Note: the PDK is modified. The flow below ran on ASAP7 with modified .lib files, in which the cells' delays, pin capacitances and power were randomly rescaled. The results are therefore not those of the original ASAP7. The other PDK files (.lef, .gds, wire RC) are unchanged.

[src/rtl/cs_loader_pkg.sv]
// Shared constants for the control-store loader: state encodings and default geometry.
package cs_loader_pkg;

  // Loader state encodings (3-bit, legacy-compatible constants)
  localparam logic [2:0] CSL_FETCH  = 3'd0;
  localparam logic [2:0] CSL_WRITE  = 3'd1;
  localparam logic [2:0] CSL_HOLD   = 3'd2;
  localparam logic [2:0] CSL_VERIFY = 3'd3;
  localparam logic [2:0] CSL_DONE   = 3'd4;
  localparam logic [2:0] CSL_ERROR  = 3'd5;

  // Default control-store geometry
  localparam int unsigned CS_ADDR_WIDTH = 8;
  localparam int unsigned CS_DATA_WIDTH = 64;

  // Width of the access-wait counter; at least one bit even when rom_wait is 1
  function automatic int unsigned wait_width(input int unsigned rom_wait);
    return (rom_wait > 1) ? $clog2(rom_wait) : 1;
  endfunction

endpackage

[src/rtl/cs_loader_counter.sv]
// Control-store address counter: async clear, synchronous load of a preset value, count enable.
module cs_loader_counter #(
  parameter int unsigned WIDTH = 8
) (
  input  logic             clk,
  input  logic             reset,
  input  logic             load,
  input  logic [WIDTH-1:0] preset,
  input  logic             ce,
  output logic [WIDTH-1:0] count
);

  // Load has priority over increment so a terminating pass can clear in one edge
  always_ff @(posedge clk or posedge reset) begin
    if (reset) begin
      count <= '0;
    end else if (load) begin
      count <= preset;
    end else if (ce) begin
      count <= count + WIDTH'(1);
    end
  end

endmodule

[src/rtl/cs_loader.sv]
// Control-store loader: copies EPROM into microcode RAM, optionally verifies it, then hands
// RAM addressing to the sequencer and raises cs_ready.
module cs_loader
  import cs_loader_pkg::*;
#(
  parameter int unsigned ADDR_WIDTH = CS_ADDR_WIDTH,
  parameter int unsigned DATA_WIDTH = CS_DATA_WIDTH,
  parameter int unsigned ROM_WAIT   = 1,
  parameter int unsigned VERIFY     = 1
) (
  input  logic                  clk,
  input  logic                  reset,
  input  logic                  reload,
  input  logic [ADDR_WIDTH-1:0] seq_addr,
  output logic [ADDR_WIDTH-1:0] rom_addr,
  input  logic [DATA_WIDTH-1:0] rom_data,
  output logic [ADDR_WIDTH-1:0] ram_addr,
  output logic [DATA_WIDTH-1:0] ram_wdata,
  input  logic [DATA_WIDTH-1:0] ram_rdata,
  output logic                  ram__w,
  output logic                  cs_ready,
  output logic                  cs_error,
  output logic [ADDR_WIDTH-1:0] err_addr
);

  localparam int unsigned WaitW = wait_width(ROM_WAIT);

  logic [2:0]            state_q, state_d;
  logic [WaitW-1:0]      wait_q, wait_d;
  logic [ADDR_WIDTH-1:0] ld_addr;
  logic                  cnt_load, cnt_ce;
  logic                  wait_last, addr_last;
  logic [DATA_WIDTH-1:0] wdata_d;
  logic                  ram_w_n_d, ready_d, error_d;
  logic [ADDR_WIDTH-1:0] err_addr_d;

  assign wait_last = (wait_q == WaitW'(ROM_WAIT - 1));
  assign addr_last = &ld_addr;

  cs_loader_counter #(
    .WIDTH (ADDR_WIDTH)
  ) u_addr_cnt (
    .clk    (clk),
    .reset  (reset),
    .load   (cnt_load),
    .preset ({ADDR_WIDTH{1'b0}}),
    .ce     (cnt_ce),
    .count  (ld_addr)
  );

  // Next-state, counter control and registered-output next values
  always_comb begin
    state_d    = state_q;
    wait_d     = wait_q;
    cnt_load   = 1'b0;
    cnt_ce     = 1'b0;
    wdata_d    = ram_wdata;
    ram_w_n_d  = 1'b1;
    ready_d    = cs_ready;
    error_d    = cs_error;
    err_addr_d = err_addr;
    case (state_q)
      CSL_FETCH: begin
        if (wait_last) begin
          wait_d    = '0;
          wdata_d   = rom_data;
          ram_w_n_d = 1'b0;
          state_d   = CSL_WRITE;
        end else begin
          wait_d = wait_q + WaitW'(1);
        end
      end
      CSL_WRITE: begin
        state_d = CSL_HOLD;
      end
      CSL_HOLD: begin
        if (addr_last) begin
          cnt_load = 1'b1;
          if (VERIFY != 0) begin
            state_d = CSL_VERIFY;
          end else begin
            state_d = CSL_DONE;
            ready_d = 1'b1;
          end
        end else begin
          cnt_ce  = 1'b1;
          state_d = CSL_FETCH;
        end
      end
      CSL_VERIFY: begin
        if (wait_last) begin
          wait_d = '0;
          // Case inequality so X/Z read-back is treated as a mismatch in simulation
          if (ram_rdata !== rom_data) begin
            error_d    = 1'b1;
            err_addr_d = ld_addr;
            state_d    = CSL_ERROR;
          end else if (addr_last) begin
            cnt_load = 1'b1;
            ready_d  = 1'b1;
            state_d  = CSL_DONE;
          end else begin
            cnt_ce = 1'b1;
          end
        end else begin
          wait_d = wait_q + WaitW'(1);
        end
      end
      CSL_DONE, CSL_ERROR: begin
        if (reload) begin
          cnt_load = 1'b1;
          ready_d  = 1'b0;
          error_d  = 1'b0;
          wait_d   = '0;
          state_d  = CSL_FETCH;
        end
      end
      default: begin
        cnt_load = 1'b1;
        wait_d   = '0;
        state_d  = CSL_FETCH;
      end
    endcase
  end

  // State and registered outputs; reset releases the write strobe immediately
  always_ff @(posedge clk or posedge reset) begin
    if (reset) begin
      state_q   <= CSL_FETCH;
      wait_q    <= '0;
      ram_wdata <= '0;
      ram__w    <= 1'b1;
      cs_ready  <= 1'b0;
      cs_error  <= 1'b0;
      err_addr  <= '0;
    end else begin
      state_q   <= state_d;
      wait_q    <= wait_d;
      ram_wdata <= wdata_d;
      ram__w    <= ram_w_n_d;
      cs_ready  <= ready_d;
      cs_error  <= error_d;
      err_addr  <= err_addr_d;
    end
  end

  // Address select: sequencer owns the RAM once ready, error freezes it on the bad word
  always_comb begin
    ram_addr = ld_addr;
    rom_addr = ld_addr;
    if (state_q == CSL_DONE) begin
      ram_addr = seq_addr;
      rom_addr = '0;
    end else if (state_q == CSL_ERROR) begin
      ram_addr = err_addr;
    end
  end

endmodule
[config.mk]
export PLATFORM = asap7
export DESIGN_NAME = cs_loader
export DESIGN_NICKNAME = d
export VERILOG_FILES = /design/src/rtl/cs_loader_pkg.sv /design/src/rtl/cs_loader_counter.sv /design/src/rtl/cs_loader.sv
export SDC_FILE = /design/constraint.sdc
export NUM_CORES = 1
export LEC_CHECK = 0
export ABC_AREA = 1
export BUFFER_PORTS_ARGS = -buffer_cell BUFx3_ASAP7_75t_R
export CAP_MARGIN = 5
export CORE_MARGIN = 2
export CORE_UTILIZATION = 46
export CORNER = TC
export CTS_CLUSTER_DIAMETER = 10
export DETAILED_ROUTE_END_ITERATION = 7
export GPL_TIMING_DRIVEN = 0
export PLACE_DENSITY = 0.78
export SLEW_MARGIN = 20
export SYNTH_ARGS = -nofsm -noshare
export SYNTH_HDL_FRONTEND = slang
export SYNTH_HIERARCHICAL = 1
export SYNTH_MINIMUM_KEEP_SIZE = 0
export SYNTH_SLANG_ARGS = --single-unit
export TC_NLDM_LIB_FILES = /design/modified/asap7sc7p5t_AO_RVT_TT_nldm_211120.lib /design/modified/asap7sc7p5t_INVBUF_RVT_TT_nldm_220122.lib /design/modified/asap7sc7p5t_OA_RVT_TT_nldm_211120.lib /design/modified/asap7sc7p5t_SIMPLE_RVT_TT_nldm_211120.lib /design/modified/asap7sc7p5t_SEQ_RVT_TT_nldm_220123.lib
[constraint.sdc]
# times in ps, capacitances in fF
create_clock -name clk -period 162 [get_ports clk]
set_input_delay 8.1 -clock clk [delete_from_list [all_inputs] [get_ports clk]]
set_output_delay 8.1 -clock clk [all_outputs]
set_load 1 [all_outputs]
[asap7_excerpts/config.mk]
# Excerpt of asap7/config.mk
# The design's config.mk overrides what is set with ?=.
export DONT_USE_CELLS          = *x1p*_ASAP7* *xp*_ASAP7*
export DONT_USE_CELLS          += SDF* ICG*
export PLACE_DENSITY ?= 0.60
export MIN_ROUTING_LAYER       ?= M2
export MIN_CLK_ROUTING_LAYER   ?= M4
export MAX_ROUTING_LAYER       ?= M7
[asap7_excerpts/tech.lef]
# Excerpt of asap7/lef/asap7_tech_1x_201209.lef
LAYER M1
  TYPE ROUTING ;
  DIRECTION VERTICAL ;
  PITCH 0.036 ;
  WIDTH 0.018 ;
END M1
LAYER M2
  TYPE ROUTING ;
  DIRECTION HORIZONTAL ;
  WIDTH 0.018 ;
  PITCH 0.045 0.036 ;
END M2
LAYER M3
  TYPE ROUTING ;
  DIRECTION VERTICAL ;
  PITCH 0.036 ;
  WIDTH 0.018 ;
END M3
LAYER M4
  TYPE ROUTING ;
  DIRECTION HORIZONTAL ;
  PITCH 0.048 ;
  WIDTH 0.024 ;
END M4
LAYER M5
  TYPE ROUTING ;
  DIRECTION VERTICAL ;
  PITCH 0.048 ;
  WIDTH 0.024 ;
END M5
LAYER M6
  TYPE ROUTING ;
  DIRECTION HORIZONTAL ;
  PITCH 0.064 ;
  WIDTH 0.032 ;
END M6
LAYER M7
  TYPE ROUTING ;
  DIRECTION VERTICAL ;
  PITCH 0.064 ;
  WIDTH 0.032 ;
  TYPE ROUTING ;
  DIRECTION VERTICAL ;
END M7
# Excerpt of asap7/lef/asap7sc7p5t_28_R_1x_220121a.lef
SITE asap7sc7p5t
  CLASS CORE ;
  SIZE 0.054 BY 0.270 ;
END asap7sc7p5t
[asap7_excerpts/setRC.tcl]
# Excerpt of asap7/setRC.tcl
# kohm/um and fF/um, for estimates until the routed wires are extracted.
set_layer_rc -layer M2 -resistance 4.62311E-02 -capacitance 1.84542E-01
set_layer_rc -layer M3 -resistance 3.63251E-02 -capacitance 1.53955E-01
set_layer_rc -layer M4 -resistance 2.03083E-02 -capacitance 1.89434E-01
set_layer_rc -layer M5 -resistance 1.93005E-02 -capacitance 1.71593E-01
set_layer_rc -layer M6 -resistance 1.18619E-02 -capacitance 1.76146E-01
set_layer_rc -layer M7 -resistance 1.25311E-02 -capacitance 1.47030E-01
set_wire_rc -signal -resistance 3.23151E-02 -capacitance 1.73323E-01
set_wire_rc -clock -resistance 5.13971E-02 -capacitance 1.44549E-01
[asap7_excerpts/modified/cells.lib]
/* modified .lib (not the original values) */
/* An excerpt, not the whole library; the values are the modified ones that the flow read. Cells:
   for some kinds of gate, the type with the most total area after synthesis of run 1. Some cells of
   the worst setup path after synthesis of run 1 are included. Some of that path's arcs have their
   delay table, with only the index points near the path's slews and loads. Of an arc's conditions,
   only those that set its delay on the path are kept. Further tables are examples, with their first
   few index points only. Units and nominal conditions, the same in each file, are given once. Other
   cells, attributes and tables are omitted. */
/* /design/modified/asap7sc7p5t_AO_RVT_TT_nldm_211120.lib (modified) */
library (asap7sc7p5t_AO_RVT_TT_nldm_211120) {
  delay_model : table_lookup;
  capacitive_load_unit (1,ff);
  leakage_power_unit : "1pW";
  time_unit : "1ps";
  voltage_unit : "1V";
  nom_voltage : 0.7;
  lu_table_template (delay_template_7x7_x1) {
    variable_1 : input_net_transition;
    variable_2 : total_output_net_capacitance;
  }
  power_lut_template (power_template_7x7_x1) {
    variable_1 : input_transition_time;
    variable_2 : total_output_net_capacitance;
  }
  cell (AO21x1_ASAP7_75t_R) {
    area : 0.08748;
    leakage_power () {
      value : 58.2398;
    }
    pin (Y) {
      direction : output;
      function : "(A1 * A2) + (B)";
      internal_power () {
        related_pin : "B";
        when : "(!A1 * !A2)";
        rise_power (power_template_7x7_x1) {
          index_1 ("5, 10");
          index_2 ("0.72, 1.44");
          values ( \
            "0.128361, 0.13351", \
            "0.123078, 0.127936" \
          );
        }
      }
    }
    pin (A1) {
      direction : input;
      capacitance : 0.483742;
    }
    pin (A2) {
      direction : input;
      capacitance : 0.495917;
    }
    pin (B) {
      direction : input;
      capacitance : 0.496541;
    }
  }
  cell (AO22x1_ASAP7_75t_R) {
    area : 0.13122;
    pin (Y) {
      direction : output;
      function : "(A1 * A2) + (B1 * B2)";
      timing () {
        related_pin : "B1";
        timing_sense : positive_unate;
        timing_type : combinational;
        when : "(!A1 * A2 * B2)";
        cell_fall (delay_template_7x7_x1) {
          index_1 ("5, 10, 20, 40");
          index_2 ("1.44, 2.88");
          values ( \
            "17.4188, 20.8747", \
            "18.2535, 21.7153", \
            "20.3134, 23.7501", \
            "24.1413, 27.6082" \
          );
        }
      }
    }
    pin (A1) {
      direction : input;
      capacitance : 0.324759;
    }
    pin (A2) {
      direction : input;
      capacitance : 0.355461;
    }
    pin (B1) {
      direction : input;
      capacitance : 0.345331;
    }
    pin (B2) {
      direction : input;
      capacitance : 0.368395;
    }
  }
}
/* /design/modified/asap7sc7p5t_INVBUF_RVT_TT_nldm_220122.lib (modified) */
library (asap7sc7p5t_INVBUF_RVT_TT_nldm_211120) {
  lu_table_template (delay_template_7x7_x1) {
    variable_1 : input_net_transition;
    variable_2 : total_output_net_capacitance;
  }
  cell (BUFx2_ASAP7_75t_R) {
    area : 0.0729;
    leakage_power () {
      value : 100.955;
    }
    pin (Y) {
      direction : output;
      function : "A";
    }
    pin (A) {
      direction : input;
      capacitance : 0.507565;
    }
  }
  cell (BUFx6f_ASAP7_75t_R) {
    area : 0.1458;
    pin (Y) {
      direction : output;
      function : "A";
      timing () {
        related_pin : "A";
        timing_sense : positive_unate;
        timing_type : combinational;
        cell_rise (delay_template_7x7_x1) {
          index_1 ("5, 10, 20");
          index_2 ("5.76, 11.52");
          values ( \
            "14.0305, 17.5176", \
            "15.4458, 18.9379", \
            "18.1484, 21.6259" \
          );
        }
      }
    }
    pin (A) {
      direction : input;
      capacitance : 1.14273;
    }
  }
  cell (INVx1_ASAP7_75t_R) {
    area : 0.04374;
    leakage_power () {
      value : 35.2996;
    }
    pin (Y) {
      direction : output;
      function : "!A";
      timing () {
        related_pin : "A";
        timing_sense : negative_unate;
        timing_type : combinational;
        cell_rise (delay_template_7x7_x1) {
          index_1 ("10, 20, 40");
          index_2 ("2.88, 5.76");
          values ( \
            "8.48332, 14.0816", \
            "10.3707, 15.9042", \
            "13.8357, 19.5813" \
          );
        }
      }
    }
    pin (A) {
      direction : input;
      capacitance : 0.477345;
    }
  }
}
/* /design/modified/asap7sc7p5t_OA_RVT_TT_nldm_211120.lib (modified) */
library (asap7sc7p5t_OA_RVT_TT_nldm_211120) {
  lu_table_template (delay_template_7x7_x1) {
    variable_1 : input_net_transition;
    variable_2 : total_output_net_capacitance;
  }
  cell (OAI21x1_ASAP7_75t_R) {
    area : 0.11664;
    leakage_power () {
      value : 82.6501;
    }
    pin (Y) {
      direction : output;
      function : "(!A1 * !A2) + (!B)";
      timing () {
        related_pin : "A1";
        timing_sense : negative_unate;
        timing_type : combinational;
        cell_rise (delay_template_7x7_x1) {
          index_1 ("5, 10");
          index_2 ("0.72, 1.44, 2.88");
          values ( \
            "5.7857, 7.38158, 10.5488", \
            "6.63522, 8.24712, 11.4344" \
          );
        }
      }
    }
    pin (A1) {
      direction : input;
      capacitance : 0.923292;
    }
    pin (A2) {
      direction : input;
      capacitance : 0.790573;
    }
    pin (B) {
      direction : input;
      capacitance : 1.03807;
    }
  }
}
/* /design/modified/asap7sc7p5t_SIMPLE_RVT_TT_nldm_211120.lib (modified) */
library (asap7sc7p5t_SIMPLE_RVT_TT_nldm_211120) {
  lu_table_template (delay_template_7x7_x1) {
    variable_1 : input_net_transition;
    variable_2 : total_output_net_capacitance;
  }
  power_lut_template (power_template_7x7_x1) {
    variable_1 : input_transition_time;
    variable_2 : total_output_net_capacitance;
  }
  cell (AND2x2_ASAP7_75t_R) {
    area : 0.08748;
    leakage_power () {
      value : 52.4251;
    }
    pin (Y) {
      direction : output;
      function : "(A * B)";
    }
    pin (A) {
      direction : input;
      capacitance : 0.483326;
    }
    pin (B) {
      direction : input;
      capacitance : 0.526322;
    }
  }
  cell (AND3x1_ASAP7_75t_R) {
    area : 0.08748;
    pin (Y) {
      direction : output;
      function : "(A * B * C)";
      timing () {
        related_pin : "B";
        timing_sense : positive_unate;
        timing_type : combinational;
        cell_rise (delay_template_7x7_x1) {
          index_1 ("10, 20");
          index_2 ("1.44, 2.88");
          values ( \
            "21.993, 27.0905", \
            "23.7629, 28.8532" \
          );
        }
      }
    }
    pin (A) {
      direction : input;
      capacitance : 0.589755;
    }
    pin (B) {
      direction : input;
      capacitance : 0.553015;
    }
    pin (C) {
      direction : input;
      capacitance : 0.55229;
    }
  }
  cell (NAND2x1_ASAP7_75t_R) {
    area : 0.08748;
    leakage_power () {
      value : 63.8648;
    }
    pin (Y) {
      direction : output;
      function : "(!A) + (!B)";
      timing () {
        related_pin : "A";
        timing_sense : negative_unate;
        timing_type : combinational;
        cell_rise (delay_template_7x7_x1) {
          index_1 ("5, 10, 20");
          index_2 ("0.72, 1.44");
          values ( \
            "7.1602, 9.2055", \
            "8.34382, 10.4563", \
            "10.868, 12.9406" \
          );
        }
      }
    }
    pin (A) {
      direction : input;
      capacitance : 0.683226;
    }
    pin (B) {
      direction : input;
      capacitance : 0.683328;
    }
  }
  cell (NOR2x1_ASAP7_75t_R) {
    area : 0.08748;
    leakage_power () {
      value : 46.7758;
    }
    pin (Y) {
      direction : output;
      function : "(!A * !B)";
      timing () {
        related_pin : "A";
        timing_sense : negative_unate;
        timing_type : combinational;
        cell_fall (delay_template_7x7_x1) {
          index_1 ("10, 20, 40");
          index_2 ("1.44, 2.88");
          values ( \
            "8.41704, 11.5148", \
            "10.6774, 13.8432", \
            "14.2934, 18.2423" \
          );
        }
      }
    }
    pin (A) {
      direction : input;
      capacitance : 0.781061;
    }
    pin (B) {
      direction : input;
      capacitance : 0.7934;
    }
  }
  cell (OR2x2_ASAP7_75t_R) {
    area : 0.08748;
    leakage_power () {
      value : 88.6097;
    }
    pin (Y) {
      direction : output;
      function : "(A) + (B)";
      timing () {
        related_pin : "A";
        timing_sense : positive_unate;
        timing_type : combinational;
        cell_rise (delay_template_7x7_x1) {
          index_1 ("5, 10, 20");
          index_2 ("1.44, 2.88, 5.76");
          values ( \
            "9.53195, 11.27, 14.3792", \
            "10.4408, 12.1871, 15.2978", \
            "12.1756, 13.8994, 17.0088" \
          );
        }
      }
    }
    pin (A) {
      direction : input;
      capacitance : 0.450978;
    }
    pin (B) {
      direction : input;
      capacitance : 0.46348;
    }
  }
  cell (TIEHIx1_ASAP7_75t_R) {
    area : 0.04374;
    leakage_power () {
      value : 0.31566;
    }
    pin (H) {
      direction : output;
      function : "1";
    }
  }
  cell (XOR2x1_ASAP7_75t_R) {
    area : 0.17496;
    leakage_power () {
      value : 118.356;
    }
    pin (Y) {
      direction : output;
      function : "(A * !B) + (!A * B)";
      timing () {
        related_pin : "A";
        timing_sense : positive_unate;
        timing_type : combinational;
        when : "!B";
        cell_rise (delay_template_7x7_x1) {
          index_1 ("5, 10, 20");
          index_2 ("0.72, 1.44");
          values ( \
            "11.3451, 13.4259", \
            "12.4736, 14.5137", \
            "14.5953, 16.615" \
          );
        }
      }
      internal_power () {
        related_pin : "B";
        when : "!A";
        rise_power (power_template_7x7_x1) {
          index_1 ("5, 10, 20");
          index_2 ("0.72, 1.44, 2.88");
          values ( \
            "0.328016, 0.328402, 0.320595", \
            "0.312015, 0.312246, 0.309028", \
            "0.283992, 0.286427, 0.286885" \
          );
        }
      }
    }
    pin (A) {
      direction : input;
      capacitance : 1.29115;
    }
    pin (B) {
      direction : input;
      capacitance : 1.29419;
    }
  }
}
/* /design/modified/asap7sc7p5t_SEQ_RVT_TT_nldm_220123.lib (modified) */
library (asap7sc7p5t_SEQ_RVT_TT_nldm_220123) {
  lu_table_template (delay_template_7x7) {
    variable_1 : input_net_transition;
    variable_2 : total_output_net_capacitance;
  }
  power_lut_template (passive_power_template_7x1) {
    variable_1 : input_transition_time;
  }
  cell (DFFASRHQNx1_ASAP7_75t_R) {
    area : 0.37908;
    leakage_power () {
      value : 219.302;
    }
    pin (QN) {
      direction : output;
      function : "IQN";
      timing () {
        related_pin : "CLK";
        timing_sense : non_unate;
        timing_type : rising_edge;
        cell_fall (delay_template_7x7) {
          index_1 ("5, 10");
          index_2 ("1.44, 2.88, 5.76");
          values ( \
            "30.2292, 34.9524, 41.9356", \
            "31.1261, 35.8516, 42.8347" \
          );
        }
      }
    }
    pin (CLK) {
      direction : input;
      capacitance : 0.3194;
      internal_power () {
        when : "(!D * !RESETN * !SETN * !QN)";
        rise_power (passive_power_template_7x1) {
          index_1 ("5, 10, 20");
          values ( \
            "0.275024, 0.272031, 0.267005" \
          );
        }
      }
    }
    pin (D) {
      direction : input;
      capacitance : 0.387559;
    }
    pin (RESETN) {
      direction : input;
      capacitance : 0.510455;
    }
    pin (SETN) {
      direction : input;
      capacitance : 0.74482;
    }
    ff (IQN,IQNN) {
      clear : "!SETN";
      clocked_on : "CLK";
      next_state : "!D";
      preset : "!RESETN";
    }
  }
}
The following results are with the modified .lib, not the original.
Cells and area after synthesis of run 1, for the excerpt's cell types.
Cells by type: DFFASRHQNx1 (number 86, total area 32.601 um^2); XOR2x1 (number 64, total area 11.197 um^2); AO21x1 (number 71, total area 6.211 um^2); AND2x2 (number 65, total area 5.686 um^2); NOR2x1 (number 61, total area 5.336 um^2); INVx1 (number 109, total area 4.768 um^2); NAND2x1 (number 40, total area 3.499 um^2); BUFx2 (number 21, total area 1.531 um^2); OAI21x1 (number 13, total area 1.516 um^2); AND3x1 (number 5, total area 0.437 um^2); BUFx6f (number 1, total area 0.146 um^2); AO22x1 (number 1, total area 0.131 um^2); OR2x2 (number 1, total area 0.087 um^2); TIEHIx1 (number 2, total area 0.087 um^2); types not in the excerpt (17) (number 45, total area 5.774 um^2); total (number 585, total area 79.009 um^2).

Slew, load and delay along the worst setup path after synthesis of run 1. OpenSTA, ideal clock, no wires.

Kind: reg-to-reg. Clock arrival at the launching flip-flop: 0.0 ps.

Arcs: DFFASRHQNx1 (pins CLK to QN, edges rise to fall, input slew 0.0 ps, load capacitance 2.84 fF, cell delay 33.9 ps, arrival at the output 33.9 ps); INVx1 (pins A to Y, edges fall to rise, input slew 19.7 ps, load capacitance 3.89 fF, cell delay 12.3 ps, arrival at the output 46.2 ps); AND4x1 (pins C to Y, edges rise to rise, input slew 18.3 ps, load capacitance 1.04 fF, cell delay 26.5 ps, arrival at the output 72.6 ps); AND3x1 (pins B to Y, edges rise to rise, input slew 13.7 ps, load capacitance 1.81 fF, cell delay 24.0 ps, arrival at the output 96.6 ps); AO21x1 (pins B to Y, edges rise to rise, input slew 17.3 ps, load capacitance 0.49 fF, cell delay 10.4 ps, arrival at the output 107.0 ps); AO21x1 (pins B to Y, edges rise to rise, input slew 5.6 ps, load capacitance 1.89 fF, cell delay 11.7 ps, arrival at the output 118.7 ps); BUFx6f (pins A to Y, edges rise to rise, input slew 12.9 ps, load capacitance 8.10 fF, cell delay 17.6 ps, arrival at the output 136.3 ps); NOR2x1 (pins A to Y, edges rise to fall, input slew 13.3 ps, load capacitance 2.35 fF, cell delay 11.1 ps, arrival at the output 147.4 ps); AO22x1 (pins B1 to Y, edges fall to fall, input slew 14.2 ps, load capacitance 1.59 fF, cell delay 19.5 ps, arrival at the output 166.9 ps); NOR2x2 (pins B to Y, edges fall to rise, input slew 10.5 ps, load capacitance 0.39 fF, cell delay 5.1 ps, arrival at the output 172.0 ps).

Arrival: 172.0 ps. Data required time: 152.5 ps. Path slack: -19.5 ps.

The following results are with the modified .lib, not the original.
==> results.txt, run 1 <==
The worst setup path is captured at an output pin. Summed over all nets, the switching power comes to 1.40 mW. Counting flops with an async set or reset pin after synthesis yields a share of 100%. Power spread over the standard cell area amounts to 35800 nW/um^2. Summing over every cut layer, the via total after detailed routing is 6669. Setup repair after global routing could not meet its margin everywhere. The clock-pin slew on the worst setup and hold paths is 17 ps, and the pin count of the biggest net entering global routing is 36.

The tools report the power share of the sequential group as 29.2%. In this run the critical register-to-register path is launched from state_q[1]$_DFFE_PP0P_. Summing the areas of all xor and xnor instances in the mapped netlist gives 14.6% of the synthesized area.

The final setup violation count is 22. For the number of sinks driven by the clock tree, the log shows 86. The run gives 79.0 sq um as the total standard cell area after synthesis. The die span in y was 17.1 microns.

In this run, the combinational gates consume 63.2% of the power. The top cell type by area accounts for 41.3% of the synthesized area. After detailed routing, the number of remaining DRC violations is 0. IR analysis of the VDD net gives a maximum drop of 9330 uV. In the final layout, the share of cells above drive strength 1 is 48.0%. The net switching share of the total power came out at 32.8%. The number of register bits inferred by synthesis is 86, and the area of the die is 293 sq um.

After detailed routing, the average wire length per cell comes to 1.94 microns. Summed over all cells, the static leakage comes to 59.9 nW. Clock tree synthesis selected as its root buffer the cell BUFx4_ASAP7_75t_R. The checks that failed: negative setup slack. The max-capacitance violation count was 0; the core outline area was 165 sq um. The count of cells in the finished layout, fillers not included, comes to 1151. The area share of and/or/nand/nor cells after synthesis works out to 20.7%. The biggest area contributor in the post-synthesis netlist is DFFASRHQNx1_ASAP7_75t_R.

Of all nets on the critical path, the largest fanout is 6. The tools report the startpoint of the most critical setup path as state_q[1]$_DFFE_PP0P_. In the finished design, the share of the clock period the worst path needs comes to 110%.

Wire length on M2: 722 microns. The global-route wire length before repair is 3400 microns, and the routed via count divided by cell count is 5.79. The tools report the worst min-delay path startpoint as rom_data[27]. The logs give 9.04% for the total routing usage reported by global routing and 0.566 for the final weighted congestion in routability-driven placement. Wire segments on M3 add up to 1090 microns in the final route.

For the worst setup path, the data required time is 154 ps. The final setup TNS was -152 ps. The cell-internal power is 2.86 mW, and the final core area utilization is 72.1%.

The number of antenna diodes in the final layout is 0. The total grt overflow was 0; the minimum setup slack after placement was -22.4 ps. For the final database, setup skew stands at 2.85 ps. The detailed placer's ending HPWL came out at 1750 microns. The number of placed instances, taps included, is 1001. The source-to-sink clock delay at the later pin of the worst-skew pair came out at 50 ps. The prevailing post-synth register cell was DFFASRHQNx1_ASAP7_75t_R. The routed design has 2230 microns of wire.

For the hold violation total from the final report, the log shows 0. TritonCTS built the clock tree. The via count of the first global-routing pass is 6301, and the part of the power in the clock network is 7.6%. The achievable frequency is 5.60 GHz.

The Yosys step of the flow raised 33 warnings. Summed over all nets, wire length on M4 after detailed routing comes to 238 microns. After the last flow step, the layout net total stands at 1191. The clock passes through at most 2 buffers.

For the data arrival time of the worst path, the log shows 171 ps. Once detail routing completed, the nets flagged for antenna violations numbered 0. The floorplan row count was 47. Relative slew slack: 77.0%. The final worst-path setup slack was -16.7 ps; the post-synthesis share of cell area spent on full adders, half adders and majority gates was 0%. The slew at the pin with the worst max-slew slack came out at 73.7 ps. The number of cells produced by synthesis is 585. The path type of the worst setup path was flip-flop to output pin. After synthesis, the largest family of logic cells by area is simple AND/OR/NAND/NOR gates. The logs give 4.26 mW for the total power after layout and 41.3% for the share of synthesized area occupied by flip-flops and latches.

The run finished, with violations left. Buffers placed on the I/O ports in this run total 229. For the number of H-tree branching levels, the log shows 3.

In this run the count of I/O pins placed on the die edge is 230. Dividing the synthesized area by the synthesized cell count gives 0.135 sq um. The layout overhead on the synthesized area is 50.7%, and the clock period minus worst slack is 179 ps. The initial core utilization came out at 47.8%.

In this run the worst hold path is classified as input port to flip-flop. In the post-synthesis netlist, the biggest area contributors are DFFASRHQNx1_ASAP7_75t_R 41%, XOR2x1_ASAP7_75t_R 14%, AO21x1_ASAP7_75t_R 7.9%, AND2x2_ASAP7_75t_R 7.2%, NOR2x1_ASAP7_75t_R 6.8%. The number of buffers created by CTS came out at 9.

The complex-gate fraction of the synthesized area was 14.5%; the number of max-slew violations in the final report was 0. The count of unique library cells instantiated by Yosys was 31. The pre-antenna-repair detailed-routing pass consisted of 4 iterations. The first routing iteration left 80 violations.

In this run the horizontal extent of the chip is 17.1 microns. The tools report the type of origin of the critical path as a flip-flop.
## area by class of cell
class	count	area [sq um]
buffer	19	1.91
clock buffer	12	1.27
clock inverter	4	0.306
fill	834	46.0
inverter	111	5.04
multi-input combinational	361	39.7
sequential	86	32.6
tap	94	2.74
tie	94	4.11
timing repair buffer	370	31.4
## power by group through the flow
stage	registers, mW	logic, mW	clock network (mW)
CTS	1.25	2.64	0.327
detailed placement	1.27	2.49	0
finish	1.24	2.70	0.323
floorplan	1.25	1.64	0
global route	1.26	2.83	0.348
global placement	1.26	2.48	0
## registers in the layout, summed over array words and instances, names as in the netlist
name,flops
cs_error,1
cs_ready,1
err_addr,8
ram__w,1
ram_wdata,64
state_q,3
u_addr_cnt/count,8
## cells in the mapped netlist (2+ instances only)
library cell               n
NOR3x1_ASAP7_75t_R         2
AOI21x1_ASAP7_75t_R        3
AO221x1_ASAP7_75t_R        8
AND4x1_ASAP7_75t_R         2
XOR2x1_ASAP7_75t_R        64
AOI22x1_ASAP7_75t_R        6
AND2x2_ASAP7_75t_R        65
INVx1_ASAP7_75t_R        109
TIEHIx1_ASAP7_75t_R        2
AO21x1_ASAP7_75t_R        71
NAND2x2_ASAP7_75t_R        4
DFFASRHQNx1_ASAP7_75t_R   86
NAND2x1_ASAP7_75t_R       40
OA21x2_ASAP7_75t_R         8
OAI21x1_ASAP7_75t_R       13
AND3x1_ASAP7_75t_R         5
NOR2x1_ASAP7_75t_R        61
XOR2x2_ASAP7_75t_R         2
INVx2_ASAP7_75t_R          2
BUFx2_ASAP7_75t_R         21
## worst paths after layout
path	end	slack [ps]	depth (start not counted)
worst max-delay path	ram_addr[4]	-17	7
worst min-delay path	ram_wdata[27]$_DFFE_PP0P_	3	4
worst max register to register	u_addr_cnt/count[1]$_DFFE_PP0P_	-15	10
worst min register to register	ram_wdata[63]$_DFFE_PP0P_	35	2
max in group asynchronous	ram_wdata[40]$_DFFE_PP0P_	99	5
min in group asynchronous	u_addr_cnt/count[0]$_DFFE_PP0P_	4	5
## cell usage in the layout (no fill, tap or decap), types with 5 or more instances in the layout
cell type,n
BUFx3_ASAP7_75t_R,250
BUFx2_ASAP7_75t_R,126
INVx1_ASAP7_75t_R,100
DFFASRHQNx1_ASAP7_75t_R,86
TIEHIx1_ASAP7_75t_R,86
AO21x1_ASAP7_75t_R,70
AND2x2_ASAP7_75t_R,65
XOR2x1_ASAP7_75t_R,64
NOR2x1_ASAP7_75t_R,57
NAND2x1_ASAP7_75t_R,39
OAI21x1_ASAP7_75t_R,13
INVx2_ASAP7_75t_R,11
BUFx6f_ASAP7_75t_R,9
BUFx4_ASAP7_75t_R,9
OA21x2_ASAP7_75t_R,8
AO221x1_ASAP7_75t_R,8
TIELOx1_ASAP7_75t_R,8
AOI22x1_ASAP7_75t_R,6
NAND2x2_ASAP7_75t_R,5
NOR2x2_ASAP7_75t_R,5
## timing repair
item / CTS / global route
setup buffers: 9 / 9
endpoints found under the setup margin: 23 / 73
pin swaps: 4 / 9
gates resized for setup: 21 / 11
gates cloned: 0 / 0
hold endpoints to repair: 93 / 14
hold buffers: 107 / 14
## cells by family after synthesis
logic type      count (synthesis)
buf+inv                       135
compound gates                113
flops                          86
xor+xnor                       66
simple gates                  182
other cells                     3
## stage by stage
stage          cell area (sq um)  hold slack [ps]
3_5_place_dp                 106             18.6
3_3_place_gp                 106             18.6
6_report                     119             3.13
4_1_cts                      117           0.0923
5_1_grt                      119            0.286
2_1_floorplan               83.1             3.60
## worst max-delay path: stages, from the launching register on
cell                     delay [ps]
DFFASRHQNx1_ASAP7_75t_R          35
INVx2_ASAP7_75t_R                 6
NOR2x2_ASAP7_75t_R                9
NAND2x2_ASAP7_75t_R              15
BUFx6f_ASAP7_75t_R               17
NOR2x1_ASAP7_75t_R                5
AO221x1_ASAP7_75t_R              19
BUFx3_ASAP7_75t_R                14
## metal layers
layer  share of wire, %  GRT usage (%)  vias to the layer above
M6                    0              0                        0
M5                  7.9           4.89                        2
M1                    -              -                     2514
M7                    0              0                        -
M3                   49           18.2                      502
M2                   32           18.1                     3483
M4                   11           3.19                      168
Power figures use the tool's default switching activity.
==> run 2: changes to the inputs <==
- CORE_UTILIZATION: 46 -> 47
- CTS_BUF_LIST: not set -> BUFx2_ASAP7_75t_R BUFx4_ASAP7_75t_R BUFx8_ASAP7_75t_R
- PLACE_DENSITY: 0.78 -> 0.8
The following results are with the modified .lib, not the original.
==> results.txt, run 2 (synthesized netlist as in run 1, its figures left out) <==
The post-route DRC violation count came out at 0 (unchanged). Crit path cell chain: BUFx3, AND3x4, AND3x4, AO21x1, AO21x2, BUFx6f, NOR2x2, OAI21x1, OAI21x1 (was INVx2, NOR2x2, NAND2x2, BUFx6f, NOR2x1, AO221x1, BUFx3). The run gives 5.58 GHz (was 5.60 GHz) as the achievable frequency. The run gives 48.2% (was 47.8%) as the initial core utilization.

The library cell contributing the largest single delay on the critical path is DFFASRHQNx1_ASAP7_75t_R (unchanged). The run gives 47 (unchanged) as the floorplan row count. The flip-flop count of the largest register after layout came out at 64 (unchanged).

The count of buffers from port buffering is 229 (unchanged). The logs give 2 (unchanged) for the maximum clock insertion buffer count and 0 (unchanged) for the total grt overflow. The slew at the pin with the worst max-slew slack is 86.0 ps (was 73.7 ps), and the overall die width is 17.0 microns (was 17.1 microns). The final hold slack was 2.67 ps (was 3.13 ps); the final setup TNS was -262 ps (was -152 ps).

Register with the most flip-flops: ram_wdata (unchanged). The total routing usage reported by global routing is 9.40% (was 9.04%). The final layout net count is 1196 (was 1191), and the final weighted congestion in routability-driven placement is 0.554 (was 0.566). The number of DRC markers after the initial detailed-route iteration was 141 (was 80); the routed via count divided by cell count was 5.84 (was 5.79). The power per cell area came out at 35900 nW/um^2 (was 35800 nW/um^2). Setup repair after global routing could not meet its margin everywhere. The cell at the root of the clock tree is BUFx4_ASAP7_75t_R (unchanged).

The run gives 86 (unchanged) as the number of sinks driven by the clock tree. The source-to-sink clock delay at the later pin of the worst-skew pair is 51 ps (was 50 ps). The diode insertion count for antenna repair came out at 0 (unchanged). The final cell count without fillers came out at 1156 (was 1151).

For the number of search-and-repair iterations in the first detailed-routing pass, the log shows 4 (unchanged). Global-route wire length before repair: 3420 microns (was 3400 microns). Violated checks: negative setup slack (unchanged). The tools report the via count as 6746 (was 6669).

The final non-filler cell area was 120 sq um (was 119 sq um). The largest clock skew in the final design is 3.74 ps (was 2.85 ps), and the via count of the first global-routing pass is 6481 (was 6301). The relative slew slack came out at 73.1% (was 77.0%).

Area of the die: 288 sq um (was 293 sq um). The layout overhead on the synthesized area was 51.7% (was 50.7%). Most frequent cells in the layout: 251 x BUFx3_ASAP7_75t_R, 124 x BUFx2_ASAP7_75t_R, 99 x INVx1_ASAP7_75t_R (was 250 x BUFx3_ASAP7_75t_R, 126 x BUFx2_ASAP7_75t_R, 100 x INVx1_ASAP7_75t_R). The final setup violation count is 23 (was 22), and the total power after layout is 4.30 mW (was 4.26 mW).

The logs give 2280 microns (was 2230 microns) for the routed wire length and 202 ps (was 154 ps) for the required time of the critical path. The largest stage delay on the critical path is 35 ps (about the same), and the core outline area is 164 sq um (was 165 sq um). TritonCTS built the clock tree.

The most common cell after layout, fill and taps aside is BUFx3_ASAP7_75t_R (unchanged). The tools report the number of buffers created by CTS as 9 (unchanged). The logs give 3 (unchanged) for the number of H-tree branching levels and 0 (unchanged) for the number of max-slew violations in the final report. The minimum setup slack among reg-to-reg paths was -17 ps (was -15 ps); the number of cells traversed by the worst hold path was 4 (unchanged). The endpoint type of the worst setup path is a flip-flop (was an output pin). The total I/O pin count came out at 230 (unchanged). The run gives 1740 microns (was 1750 microns) as the detailed placer's ending HPWL. The clock period minus worst slack was 179 ps (about the same). The flow ran to the end, but the final reports show violations. The die span in y came out at 17.0 microns (was 17.1 microns). The dominant delay contributor by cell family on the critical path was simple AND/OR/NAND/NOR gates (was buffers and inverters).

Path type of the worst setup path: flip-flop to flip-flop (was flip-flop to output pin). The count of buffer and inverter cells on the critical path is 2 (was 3). For the peak supply drop, the log shows 10900 uV (was 9330 uV). The share of cells above drive strength 1 works out to 48.3% (was 48.0%).

The cell depth of the worst setup path is 9 (was 7), and the area of placed instances is 106 sq um (unchanged). The worst reg2reg path depth was 9 (was 10); the pin count of the biggest net entering global routing was 35 (was 36). The average routed wire per standard cell came out at 1.98 microns (was 1.94 microns). For the final worst-path setup slack, the log shows -17.1 ps (was -16.7 ps). The logs give 1001 (unchanged) for the number of placed instances, taps included and 0 (unchanged) for the hold violation total from the final report. The clock-pin slew on the worst setup and hold paths is 18 ps (was 17 ps). The top fanout value on the critical path came out at 6 (unchanged). The static leakage came out at 60.5 nW (was 59.9 nW).

The tools report the data arrival time of the worst path as 219 ps (was 171 ps). The max-capacitance violation count was 0 (unchanged). Final antenna-violating net count: 0 (unchanged). Largest registers: ram_wdata (64), err_addr (8), u_addr_cnt/count (8) (unchanged). Part of the cycle the worst path needs: 111% (was 110%). Class of the worst hold path: input port to flip-flop (unchanged).

The type of origin of the critical path is a flip-flop (unchanged).
-- run 2: cell types whose count changed in the layout (fill, tap and decap cells not counted), sizes merged --
cell and delta:
BUF +2, INV +2, NOR2 +1
-- run 2: per-layer routing --
metal  vias to the layer above  wire, microns  track usage (%)
M1                        2526              -                -
M3                         527           1090             19.0
M2                        3534            718             18.7
M5                           0            208             5.38
M4                         159            269             3.13
M6                           0              0                0
M7                           -              0                0
-- run 2: what timing repair did --
action / in CTS / in global routing
endpoints found under the hold margin: 95 / 16
pin swaps: 13 / 5
gates cloned: 0 / 1
endpoints found under the setup margin: 23 / 73
hold buffers: 106 / 16
resized for setup: 30 / 16
setup buffers: 18 / 5
-- run 2: area by class of cell --
| type | instances | area (sq um) |
|---|---|---|
| buffer | 17 | 1.95 |
| tie | 94 | 4.11 |
| clock buffer | 10 | 1.02 |
| inverter | 111 | 5.09 |
| tap | 94 | 2.74 |
| fill | 822 | 43.9 |
| sequential | 86 | 32.6 |
| timing repair buffer | 376 | 31.9 |
| multi-input combinational | 362 | 40.0 |
| clock inverter | 6 | 0.437 |
-- run 2: power breakdown --
group          switching, mW  internal [mW]  leakage, nW
clock                  0.177          0.133         1.20
combinational           1.14           1.61         48.0
sequential             0.108           1.12         11.3
-- run 2: worst min-delay path: cells and delay by family --
kind                   cells  cell delay, ps
AOI/OAI and AO/OA          1              10
and+or+nand+nor            1              15
buffers and inverters      2              27
-- run 2: path summary, 6_finish.rpt --
| check | startpoint | endpoint |
|---|---|---|
| max | state_q[0]$_DFFE_PP0P_ | u_addr_cnt/count[7]$_DFFE_PP0P_ |
| min reg2reg | ram_wdata[54]$_DFFE_PP0P_ | ram_wdata[54]$_DFFE_PP0P_ |
| min | rom_data[38] | ram_wdata[38]$_DFFE_PP0P_ |
| max reg2reg | state_q[0]$_DFFE_PP0P_ | u_addr_cnt/count[7]$_DFFE_PP0P_ |
| min in group asynchronous | reset | u_addr_cnt/count[2]$_DFFE_PP0P_ |
| max in group asynchronous | reset | ram_wdata[15]$_DFFE_PP0P_ |
-- run 2: stage by stage --
step	utilization, %	worst slack [ps]
floorplan	-	-9.45
global placement	64.7	-21.7
detailed placement	65.0	-23.7
CTS	72.0	-16.5
global route	73.2	-23.9
finish	73.2	-17.1
==> run 3: changes to the inputs <==
- CORE_UTILIZATION: 47 -> 46
- CTS_BUF_LIST: BUFx2_ASAP7_75t_R BUFx4_ASAP7_75t_R BUFx8_ASAP7_75t_R -> BUFx4_ASAP7_75t_R BUFx8_ASAP7_75t_R BUFx16f_ASAP7_75t_R
- PLACE_DENSITY: 0.8 -> 0.78
- REMOVE_ABC_BUFFERS: not set -> 1
The following results are with the modified .lib, not the original.
==> results.txt, run 3 (synthesized netlist as in run 1, its figures left out) <==
The run gives -57.5 ps (was -23.7 ps) as the minimum setup slack after placement. The startpoint of the most critical setup path was state_q[1]$_DFFE_PP0P_ (was state_q[0]$_DFFE_PP0P_). The register with the most flip-flops is ram_wdata (unchanged). The die span in y was 17.1 microns (was 17.0 microns); the count of buffers from port buffering was 229 (unchanged). For the minimum setup slack among reg-to-reg paths, the log shows -8 ps (was -17 ps). The total I/O pin count was 230 (unchanged); the number of cells traversed by the worst hold path was 4 (unchanged). The average routed wire per standard cell was 1.94 microns (was 1.98 microns); the overall die width was 17.1 microns (was 17.0 microns).

The total grt overflow was 0 (unchanged); the detailed placer's ending HPWL was 1670 microns (was 1740 microns). The clock-pin slew on the worst setup and hold paths was 17 ps (was 18 ps). The flip-flop count of the largest register after layout was 64 (unchanged); the initial core utilization was 47.8% (was 48.2%). The maximum clock insertion buffer count was 2 (unchanged); the largest clock skew in the final design was 2.28 ps (was 3.74 ps).

The class of the worst hold path is input port to flip-flop (unchanged). The floorplan row count was 47 (unchanged). The source-to-sink clock delay at the later pin of the worst-skew pair came out at 49 ps (was 51 ps). For the post-route DRC violation count, the log shows 0 (unchanged).

The run finished, with violations left. The type of origin of the critical path was a flip-flop (unchanged). Violated checks: negative setup slack (unchanged). The total power after layout was 4.25 mW (was 4.30 mW); the layout filler cell count was 799 (was 822).

The layout overhead on the synthesized area came out at 48.8% (was 51.7%). The peak supply drop is 9520 uV (was 10900 uV), and the final setup violation count is 49 (was 23). The run gives 293 sq um (was 288 sq um) as the area of the die. For the number of sinks driven by the clock tree, the log shows 86 (unchanged). Routed via count divided by cell count: 5.79 (was 5.84).

The total routing usage reported by global routing came out at 8.74% (was 9.40%). The most common cell after layout, fill and taps aside is BUFx3_ASAP7_75t_R (unchanged). The worst min-delay path endpoint was ram_wdata[28]$_DFFE_PP0P_ (was ram_wdata[38]$_DFFE_PP0P_).

Number of max-slew violations in the final report: 0 (unchanged). The tools report the reg-to-reg critical path startpoint as state_q[2]$_DFFE_PP0P_ (was state_q[0]$_DFFE_PP0P_). TritonCTS built the clock tree. The run gives 0 (unchanged) as the diode insertion count for antenna repair. Largest registers: ram_wdata (64), err_addr (8), u_addr_cnt/count (8) (unchanged). Core outline area: 165 sq um (was 164 sq um). The clock period minus worst slack came out at 170 ps (was 179 ps). The power per cell area was 36200 nW/um^2 (was 35900 nW/um^2); the static leakage was 58.6 nW (was 60.5 nW). The capturing point of the worst reg2reg path is ram_wdata[53]$_DFFE_PP0P_ (was u_addr_cnt/count[7]$_DFFE_PP0P_).

The number of DRC markers after the initial detailed-route iteration is 105 (was 141), and the data arrival time of the worst path is 162 ps (was 219 ps). The max-capacitance violation count is 0 (unchanged), and the number of buffers created by CTS is 9 (unchanged). The top fanout value on the critical path is 8 (was 6), and the number of search-and-repair iterations in the first detailed-routing pass is 3 (was 4). Path type of the worst setup path: flip-flop to output pin (was flip-flop to flip-flop). The cell at the root of the clock tree is BUFx4_ASAP7_75t_R (unchanged). The final antenna-violating net count is 0 (unchanged). The global-route wire length before repair is 3290 microns (was 3420 microns), and the slew at the pin with the worst max-slew slack is 83.3 ps (was 86.0 ps). The final layout net count was 1167 (was 1196). Hold violation total from the final report: 0 (unchanged). The share of cells above drive strength 1 came out at 46.7% (was 48.3%).

Via count of the first global-routing pass: 6114 (was 6481). The endpoint type of the worst setup path is an output pin (was a flip-flop). Final worst-path setup slack: -7.85 ps (was -17.1 ps). The achievable frequency is 5.89 GHz (was 5.58 GHz), and the via count is 6515 (was 6746). Setup repair after global routing could not meet its margin everywhere. The worst min-delay path startpoint is rom_data[28] (was rom_data[38]). The relative slew slack was 74.0% (was 73.1%). The number of H-tree branching levels was 3 (unchanged); the final weighted congestion in routability-driven placement was 0.561 (was 0.554). Most frequent cells in the layout: 258 x BUFx3_ASAP7_75t_R, 101 x INVx1_ASAP7_75t_R, 97 x BUFx2_ASAP7_75t_R (was 251 x BUFx3_ASAP7_75t_R, 124 x BUFx2_ASAP7_75t_R, 99 x INVx1_ASAP7_75t_R). The part of the cycle the worst path needs is 105% (was 111%), and the routed wire length is 2190 microns (was 2280 microns).

The required time of the critical path was 154 ps (was 202 ps); the pin count of the biggest net entering global routing was 35 (unchanged). The worst reg2reg path depth is 6 (was 9).
run 3: worst max-delay path by stage:
stage                                            to  slack [ps]  cells after the start
global route                            ram_addr[7]         -16                      6
floorplan                  ram_wdata[0]$_DFFE_PP0P_        -123                      3
finish                                  ram_addr[3]          -8                      6
CTS                                     ram_addr[1]         -11                      5
detailed placement  u_addr_cnt/count[0]$_DFFE_PP0P_         -57                      8
global placement          ram_wdata[53]$_DFFE_PP0P_        -213                      3
run 3: metal layers:
| layer | GRT usage (%) | vias to the layer above | routed length (microns) |
|---|---|---|---|
| M7 | 0 | - | 0 |
| M6 | 0 | 0 | 0 |
| M5 | 4.67 | 4 | 172 |
| M4 | 6.98 | 158 | 382 |
| M3 | 15.0 | 527 | 934 |
| M2 | 17.0 | 3364 | 696 |
| M1 | - | 2462 | - |
run 3: critical path, stage by stage, from the launching register on:
cell and delay (ps):
DFFASRHQNx1_ASAP7_75t_R 36, INVx2_ASAP7_75t_R 7, NOR2x2_ASAP7_75t_R 10, NAND2x2_ASAP7_75t_R 17
NOR2x1_ASAP7_75t_R 8, AO221x1_ASAP7_75t_R 18, BUFx3_ASAP7_75t_R 14
run 3: timing repair:
| item | 4_1_cts | 5_1_grt |
|---|---|---|
| setup buffers | 12 | 19 |
| gates resized for setup | 15 | 12 |
| endpoints found under the hold margin | 94 | 17 |
| hold buffers | 80 | 17 |
| endpoints found under the setup margin | 87 | 55 |
| cloned | 1 | 0 |
| pin swaps | 2 | 10 |
run 3: cell type report:
type | count | area (sq um) | share of cell area [%]
multi-input combinational | 361 | 39.9 | 33.9
sequential | 86 | 32.6 | 27.7
timing repair buffer | 365 | 31.8 | 27.1
inverter | 111 | 5.07 | 4.32
tie | 94 | 4.11 | 3.50
tap | 94 | 2.74 | 2.33
clock buffer | 11 | 1.12 | 0.955
clock inverter | 4 | 0.190 | 0.161
run 3: metrics by stage:
stage | hold slack [ps] | utilization, % | area, sq um | std cells | TNS [ps]
after floorplan | 3.60 | - | 81.0 | 652 | -8267
after global placement | 19.0 | 62.8 | 104 | 975 | -14198
after detailed placement | 19.0 | 63.9 | 106 | 983 | -2004
after CTS | 0.0441 | 69.2 | 114 | 1090 | -302
after global routing | 0.0282 | 71.2 | 118 | 1126 | -559
final | 2.16 | 71.2 | 118 | 1126 | -284
run 3: power breakdown:
group,switching (mW),total [mW],internal (mW)
registers,0.118,1.24,1.12
logic,1.11,2.72,1.61
clock network,0.158,0.289,0.131
total,1.39,4.25,2.87
